[config.mk]
export PLATFORM = asap7
export DESIGN_NAME = data_write_buffer
export DESIGN_NICKNAME = d
export VERILOG_FILES = /design/src/rtl/data_write_buffer.sv
export SDC_FILE = /design/constraint.sdc
export NUM_CORES = 1
export LEC_CHECK = 0
export ABC_AREA = 0
export ABC_CLOCK_PERIOD_IN_PS = 1360
export BUFFER_PORTS_ARGS = -buffer_cell BUFx4_ASAP7_75t_R
export CAP_MARGIN = 20
export CORE_UTILIZATION = 66
export CORNER = TC
export CTS_BUF_LIST = BUFx16f_ASAP7_75t_R
export CTS_CLUSTER_SIZE = 25
export DETAILED_ROUTE_END_ITERATION = 16
export PLACE_DENSITY = 0.89
export SYNTH_ARGS = -nofsm -noshare
export SYNTH_HDL_FRONTEND = slang
export SYNTH_SLANG_ARGS = --single-unit
[constraint.sdc]
# times in ps, capacitances in fF
create_clock -name clk -period 1360 [get_ports clk]
set_clock_uncertainty 10 [all_clocks]
set_input_delay 136 -clock clk [delete_from_list [all_inputs] [get_ports clk]]
set_output_delay 136 -clock clk [all_outputs]
set_load 1 [all_outputs]
[src/rtl/data_write_buffer.sv]
`timescale 1ns/1ps
// -----------------------------------------------------------------------------
// data_write_buffer
//
// Posted-write buffer between the data cache memory-side port and a single-port
// block RAM (BM). Cache writes are pushed into a small FIFO and drained to BM
// whenever the port is not needed by a read miss. Reads that hit a pending
// write are forwarded from the FIFO (youngest matching entry); all other reads
// go to BM. Every accepted request completes with a one-cycle data_ok pulse.
//
// Ports:
//   clk, rst            - clock, asynchronous active-high reset
//   cache_data_req      - request valid
//   cache_data_wr       - 1 = write, 0 = read
//   cache_data_addr     - word address
//   cache_data_wdata    - write data
//   cache_data_addr_ok  - request accepted this cycle (combinational)
//   cache_data_data_ok  - one-cycle completion pulse
//   cache_data_rdata    - read data, holds its last value between reads
//   bram_ena/wea        - BM enable / write enable
//   bram_addr/din       - BM address / write data
//   bram_dout           - BM read data, valid one cycle after a read enable
//   wb_empty            - FIFO holds no entries
// -----------------------------------------------------------------------------
module data_write_buffer #(
    parameter int DATA_WIDTH = 32,
    parameter int ADDR_WIDTH = 10,
    parameter int DEPTH      = 4
) (
    input  logic                  clk,
    input  logic                  rst,
    input  logic                  cache_data_req,
    input  logic                  cache_data_wr,
    input  logic [ADDR_WIDTH-1:0] cache_data_addr,
    input  logic [DATA_WIDTH-1:0] cache_data_wdata,
    output logic                  cache_data_addr_ok,
    output logic                  cache_data_data_ok,
    output logic [DATA_WIDTH-1:0] cache_data_rdata,
    output logic                  bram_ena,
    output logic                  bram_wea,
    output logic [ADDR_WIDTH-1:0] bram_addr,
    output logic [DATA_WIDTH-1:0] bram_din,
    input  logic [DATA_WIDTH-1:0] bram_dout,
    output logic                  wb_empty
);

    localparam int PTR_W = $clog2(DEPTH);
    localparam int CNT_W = PTR_W + 1;
    localparam logic [CNT_W-1:0] FULL_CNT = CNT_W'(DEPTH);

    // FIFO storage and bookkeeping
    logic [ADDR_WIDTH-1:0] r_fifo_addr [DEPTH];
    logic [DATA_WIDTH-1:0] r_fifo_data [DEPTH];
    logic [PTR_W-1:0]      r_head;
    logic [PTR_W-1:0]      r_tail;
    logic [CNT_W-1:0]      r_count;

    // Response tracking
    logic                  r_data_ok;
    logic                  r_rd_pend;
    logic                  r_rd_fwd;
    logic [DATA_WIDTH-1:0] r_fwd_data;
    logic [DATA_WIDTH-1:0] r_rdata_hold;

    // Combinational control
    logic                  w_hit;
    logic [DATA_WIDTH-1:0] w_hit_data;
    logic                  w_addr_ok;
    logic                  w_accept;
    logic                  w_push;
    logic                  w_rd_hit;
    logic                  w_rd_miss;
    logic                  w_drain;

    // Search valid entries oldest to youngest so the youngest match wins.
    always_comb begin : hit_search
        logic [PTR_W-1:0] v_idx;
        v_idx      = {PTR_W{1'b0}};
        w_hit      = 1'b0;
        w_hit_data = {DATA_WIDTH{1'b0}};
        for (int k = 0; k < DEPTH; k++) begin
            v_idx = r_head + PTR_W'(k);
            if ((CNT_W'(k) < r_count) && (r_fifo_addr[v_idx] == cache_data_addr)) begin
                w_hit      = 1'b1;
                w_hit_data = r_fifo_data[v_idx];
            end else begin
                w_hit      = w_hit;
            end
        end
    end

    // Acceptance, read hit/miss classification and drain decision.
    always_comb begin
        w_addr_ok = 1'b0;
        if (rst) begin
            w_addr_ok = 1'b0;
        end else if (cache_data_wr) begin
            // A full FIFO refuses writes even if it drains this cycle.
            w_addr_ok = (r_count != FULL_CNT);
        end else begin
            w_addr_ok = 1'b1;
        end
        w_accept  = cache_data_req & w_addr_ok;
        w_push    = w_accept & cache_data_wr;
        w_rd_hit  = w_accept & ~cache_data_wr & w_hit;
        w_rd_miss = w_accept & ~cache_data_wr & ~w_hit;
        // A read miss owns the BM port; draining waits for a free cycle.
        w_drain   = ~rst & ~w_rd_miss & (r_count != {CNT_W{1'b0}});
    end

    // BM port multiplexer: read miss, else drain of the head entry, else idle.
    always_comb begin
        bram_ena  = 1'b0;
        bram_wea  = 1'b0;
        bram_addr = {ADDR_WIDTH{1'b0}};
        bram_din  = {DATA_WIDTH{1'b0}};
        if (w_rd_miss) begin
            bram_ena  = 1'b1;
            bram_addr = cache_data_addr;
        end else if (w_drain) begin
            bram_ena  = 1'b1;
            bram_wea  = 1'b1;
            bram_addr = r_fifo_addr[r_head];
            bram_din  = r_fifo_data[r_head];
        end else begin
            bram_ena  = 1'b0;
        end
    end

    // FIFO entry storage; validity is tracked by head/count, so no reset.
    always_ff @(posedge clk) begin
        if (w_push) begin
            r_fifo_addr[r_tail] <= cache_data_addr;
            r_fifo_data[r_tail] <= cache_data_wdata;
        end
    end

    // Pointers, occupancy and response state.
    always_ff @(posedge clk or posedge rst) begin
        if (rst) begin
            r_head       <= {PTR_W{1'b0}};
            r_tail       <= {PTR_W{1'b0}};
            r_count      <= {CNT_W{1'b0}};
            r_data_ok    <= 1'b0;
            r_rd_pend    <= 1'b0;
            r_rd_fwd     <= 1'b0;
            r_fwd_data   <= {DATA_WIDTH{1'b0}};
            r_rdata_hold <= {DATA_WIDTH{1'b0}};
        end else begin
            if (w_push) begin
                r_tail <= r_tail + PTR_W'(1);
            end
            if (w_drain) begin
                r_head <= r_head + PTR_W'(1);
            end
            case ({w_push, w_drain})
                2'b10:   r_count <= r_count + CNT_W'(1);
                2'b01:   r_count <= r_count - CNT_W'(1);
                default: r_count <= r_count;
            endcase
            r_data_ok <= w_accept;
            r_rd_pend <= w_rd_miss;
            r_rd_fwd  <= w_rd_hit;
            if (w_rd_hit) begin
                r_fwd_data <= w_hit_data;
            end
            // Remember the value just returned so rdata holds between reads.
            if (r_rd_pend) begin
                r_rdata_hold <= bram_dout;
            end else if (r_rd_fwd) begin
                r_rdata_hold <= r_fwd_data;
            end
        end
    end

    // Read data: BM output for a miss, forward register for a hit, else hold.
    always_comb begin
        cache_data_rdata = r_rdata_hold;
        if (r_rd_pend) begin
            cache_data_rdata = bram_dout;
        end else if (r_rd_fwd) begin
            cache_data_rdata = r_fwd_data;
        end else begin
            cache_data_rdata = r_rdata_hold;
        end
    end

    assign cache_data_addr_ok = w_addr_ok;
    assign cache_data_data_ok = r_data_ok;
    assign wb_empty           = (r_count == {CNT_W{1'b0}});

endmodule

-- Word level (Yosys, flattened, before mapping)
Memories as Yosys holds them, arrays and structs flattened.
Index checks and enable logic that the tools add are counted.
- logic and storage cells: 67
- register bits: 74
- input bits: 78
- memory bits (writable): 168
- memories kept: 2
- order comparisons: 4
- reductions and logical operators: 7
- muxes and demuxes: 22
- equality and inequality tests: 7
- bitwise operators: 11
- $add $sub $neg: 6
- memory list (memory ; depth ; width ; read ports ; clocked after memory_dff ; write ports ; RTL line ; text):
    r_fifo_data ; 4 ; 32 ; 4 ; 0 ; 1 ; 53 ; logic [DATA_WIDTH-1:0] r_fifo_data [DEPTH];
    r_fifo_addr ; 4 ; 10 ; 4 ; 0 ; 1 ; 52 ; logic [ADDR_WIDTH-1:0] r_fifo_addr [DEPTH];
- operators with widths (cell ; count):
    two-way mux 32 bit ; 8
    == test 10 bit ; 4
    two-way mux 10 bit ; 2
    two-way mux 1 bit ; 11
    bitwise AND 1 bit ; 7
    < comparator 1 x 3 -> 1 bit, first input constant ; 2
    < comparator 2 x 3 -> 1 bit, first input constant ; 2
    one-hot mux 3 bit (2 select lines) ; 1
    adder 2 x 1 -> 2 bit, second input constant ; 2
    adder 2 bit, second input constant ; 2
    logical AND 1 bit ; 4
    inverter 1 bit ; 4
    adder 3 x 1 -> 3 bit, second input constant ; 1
    logical NOT 3 bit ; 1
    != test 3 bit, second input constant ; 1
    nonzero test 3 bit ; 1
    subtractor 3 x 1 -> 3 bit, second input constant ; 1
    == test 2 x 1 -> 1 bit, second input constant ; 1
    == test 2 bit, second input constant ; 1
    nonzero test 2 bit ; 1

-- Depth between registers and ports, before layout
An unclocked memory read counts as a cell.
- depth in word-level cells: 14
- gate-level depth with buffers: 14

-- Worst setup path after synthesis
No wires, ideal clock.
- kind: input port to output port
- start: input port rst
- end: output port bram_addr[0]
- cell stages on the path: 5
- slack: 704.4 ps
- arrival: 509.6 ps
- data required time: 1214.0 ps
- path buffers: 1
- cells stage by stage: INVx1 > AND3x1 > AND2x2 > BUFx2 > AO21x1
- cells in the longest elaborated chain, start to end: 9
- elaborated cells on any way between the ends: 10
- ends and longest elaborated chain (item ; RTL line ; text):
    start: declaration ; 31 ; input logic rst,
    two-way mux 1 bit * ; 95 ; if (rst) begin
    bitwise AND 1 bit * ; 103 ; w_accept = cache_data_req & w_addr_ok;
    bitwise AND 1 bit * (2 in a row) ; 106 ; w_rd_miss = w_accept & ~cache_data_wr & ~w_hit;
    via w_rd_miss ; 72 ; logic w_rd_miss;
    inverter 1 bit ; 108 ; w_drain = ~rst & ~w_rd_miss & (r_count != {CNT_W{1'b0}});
    bitwise AND 1 bit (2 in a row) ; 108 ;
    two-way mux 10 bit ; 120 ; end else if (w_drain) begin
    two-way mux 10 bit * ; 117 ; if (w_rd_miss) begin
    end: declaration ; 41 ; output logic [ADDR_WIDTH-1:0] bram_addr,
Mark *: on every way through the listed nets, which the timed path passes. The rest lies on a longest branch.

-- Final worst setup path
- start: register r_head[0]
- end: output port bram_din[13]
- cells in the longest elaborated chain, start to end: 14
- elaborated cells on any way between the ends: 24
- ends and longest elaborated chain (item ; RTL line ; text):
    start: declaration ; 54 ; logic [PTR_W-1:0] r_head;
    start signal: assignment ; 141 ; r_head <= {PTR_W{1'b0}};
    start signal: assignment ; 154 ; r_head <= r_head + PTR_W'(1);
    adder 2 x 1 -> 2 bit or memory read (4 x 10 bit) (tied branches) ; -- ;
    memory read (4 x 10 bit) or == test 10 bit (tied branches) ; -- ;
    == test 10 bit or logical AND 1 bit (tied branches) ; 83 ; if ((CNT_W'(k) < r_count) && (r_fifo_addr[v_idx] == cache_data_addr)) begin
    logical AND 1 bit or two-way mux 1 bit (tied branches) ; 83 ;
    two-way mux 1 bit (3 in a row) ; 83 ;
    inverter 1 bit ; 106 ;
    bitwise AND 1 bit ; 106 ;
    inverter 1 bit ; 108 ;
    bitwise AND 1 bit (2 in a row) ; 108 ;
    two-way mux 32 bit ; 120 ;
    two-way mux 32 bit * ; 117 ;
    end: declaration ; 42 ; output logic [DATA_WIDTH-1:0] bram_din,
Mark *: on every way between the ends. The rest lies on a longest branch, timed or not.

==> impl_metrics.toml <==
[logic_synthesis]
synth_warnings = 1
async_reset_ff_share_pct = 30.58
syn_inst = 1962
synth-seq-area-share_pct = 31.96
synthFlopType = "DFFHQNx1"
syn-cell-area_um2 = 241.1
synth_cell_types = 41
avgSynthCellArea_um2 = 0.1229
ys_ff_latch = 242

[floorplan]
start_util_pct = 66.91
coreArea_um2 = 360.3
chipHeight_um = 21.11
die_area_um2 = 445.7
rows = 70
pin_count = 157
dieWidth_um = 21.11

[place]
place_hpwl_um = 3396
gp_congestion = 0.6106
portBuffers = 156
placed_area_um2 = 252.9

[worst_setup_path]
crit_type = "reg2out"
critPathLaunchType = "flip-flop"
cp_cell_sequence = "BUFx6f -> AND2x2 -> AO21x1 -> AO32x1 -> OR4x1 -> OR4x1 -> NOR3x2 -> OR4x2 -> OA21x2 -> AND2x2 -> BUFx4"
cp.arrival_ps = 758
cp_top_family = "simple AND/OR/NAND/NOR gates"
max_stage_delay_ps = 85
cp.required_ps = 1214
crit_buf_inv = 2
slowest_stage = "OA21x2"
crit_fanout = 121
crit_path_end_kind = "primary output"

[run]
maxCapViolCount = 0

[grt]
grt_overflow_total = 0
grt_max_degree = 202
track_usage_pct = 13.36
first_global_vias = 15850
grt_pass1_wl_um = 8008

[sta]
fin_setup_tns_ps = 0
tightest_slew_ps = 315.3
finalHoldViolCount = 0
rsz0062_at_grt = "false"
setup_violations = 0
period_minus_slack_ps = 904.0
holdWs_ps = 58.71
fmax_ghz = 1.106
period_share_pct = 66.47
slew_viol_final = 0
slew-limit-headroom_pct = 1.457

[clocking]
clock_latency_ps = 69
cts_tree = "built"
cts_setup_buffers = 0
htree_levels = 1
clk_pin_slew_ps = 16
cts.sinks = 242
numCtsBuffers = 15
cts_hold_buf = 0
clock_path_buffers = 3
cts_resized = 0
root_buffer = "BUFx16f"

[drt]
post_drt_via_cell_ratio = 8.013
vias = 17660
drtIter0Drc = 472
drtPass1Iterations = 4
drcViolationCount = 0
wl_um = 5053
drtAntennaViolNets = 0
wire_per_inst_um = 2.293

[finish]
final_common_cell = "AO21x1"
stdcell_area_um2 = 258.5
n_antenna_cell = 0
register_area_um2 = 77.04
fin_nets = 2134
fillers = 1855
drive_gt1_share_pct = 31.25
final_cell_mix = "AO21x1 (449), NOR2x1 (273), AND2x2 (196)"
area_growth_pct = 7.233
multi_input_area_um2 = 146.1

[pwr]
power_density_nw_per_um2 = 5840
ir_drop_v = 0.002622
leakage_nw = 206.5

[run_status]
status = "completed"

[min_path]
hold_class = "reg2reg"
-- final cells by class --
| type | count | share of cell area [%] |
|---|---|---|
| clock buffers | 15 | 1.861 |
| clock inverters | 10 | 0.3046 |
| inverters | 104 | 1.782 |
| multi-input cells | 1445 | 56.51 |
| flip-flops and latches | 242 | 29.80 |
| well taps | 140 | 1.579 |
| tie cells | 74 | 1.252 |
| repair buffers | 174 | 6.904 |
-- flip-flops by register name, indices dropped and copies added (netlist names) --
register,flops
r_fifo_data,128
r_fifo_addr,40
r_fwd_data,32
r_rdata_hold,32
r_count,3
r_head,2
r_tail,2
cache_data_data_ok,1
r_rd_fwd,1
r_rd_pend,1
-- through the flow --
step	setup slack, ps	cells	power (mW)	utilization, %
after floorplan	704.4	2035	1.250	-
after global placement	570.2	2179	1.335	70.20
after detailed placement	569.1	2179	1.351	70.20
after CTS	494.4	2204	1.501	71.75
after global routing	455.0	2204	1.559	71.75
final	456.0	2204	1.510	71.75
-- logic make-up (layout without fill, tap and decap cells) --
family                    after synthesis  count (layout)  share of synthesized area [%]
AOI/OAI and AO/OA                     785             785                          35.24
and+or+nand+nor                       625             625                          23.01
buffers and inverters                 274             303                          7.421
DFF                                   242             242                          31.96
xor gates and xnor gates               35              35                          2.347
other                                   1              74                        0.01814
-- synthesized netlist by cell type, types with 9 or more instances --
cell         count  area (µm²)
AND3x1          13       1.137
OA211x2         74       8.631
OAI21x1         18       2.100
AO31x2          32       7.465
BUFx3            9      0.7873
XNOR2x2         24       3.849
BUFx6f           9       1.312
DFFASRHQNx1     74       28.05
AOI21x1         41       4.782
OA21x2          88       8.981
AND2x2         196       17.15
NAND2x1         97       8.486
OR3x1           23       2.012
BUFx2          149       10.86
AO211x2         18       4.199
AOI22x1         34       4.957
NOR2x1         273       23.88
AO21x1         449       39.28
INVx1          103       4.505
AO221x1         16       2.333
DFFHQNx1       168       48.99
-- metal layers --
layer  wire [µm]  track usage (%)  vias up
M1             -                -     6788
M2          1774            32.25     9573
M3          2522            27.84     1194
M4           654            2.797      106
M5           102            1.935        0
M6             0                0        0
M7             0                0        -
-- power by group --
part	internal, mW	switching, mW
clock	0.0784	0.0740
sequential	0.347	0.0828
combinational	0.480	0.448
total	0.905	0.604
-- worst reg2reg max path: cells and delay by family, from the launching register on --
| family | cells | stage delay [ps] |
|---|---|---|
| buffers and inverters | 1 | 46 |
| AO/OA/AOI/OAI | 3 | 143 |
| AND/OR/NAND/NOR | 6 | 449 |
| flip-flops | 1 | 75 |
-- final timing paths --
kind	from	endpoint	slack [ps]	cells after the start
worst max register to register	r_head[0]	r_fwd_data[28]	618	10
worst min-delay path	r_fifo_data[2][9]	r_fifo_data[2][9]	59	2
max in group asynchronous	rst	r_rdata_hold[20]	1115	3
worst min register to register	r_fifo_data[2][9]	r_fifo_data[2][9]	59	2
min in group asynchronous	rst	r_count[0]	77	2
worst max-delay path	r_head[0]	bram_din[13]	456	11
Note: power is estimated with default switching activity, not from simulation.
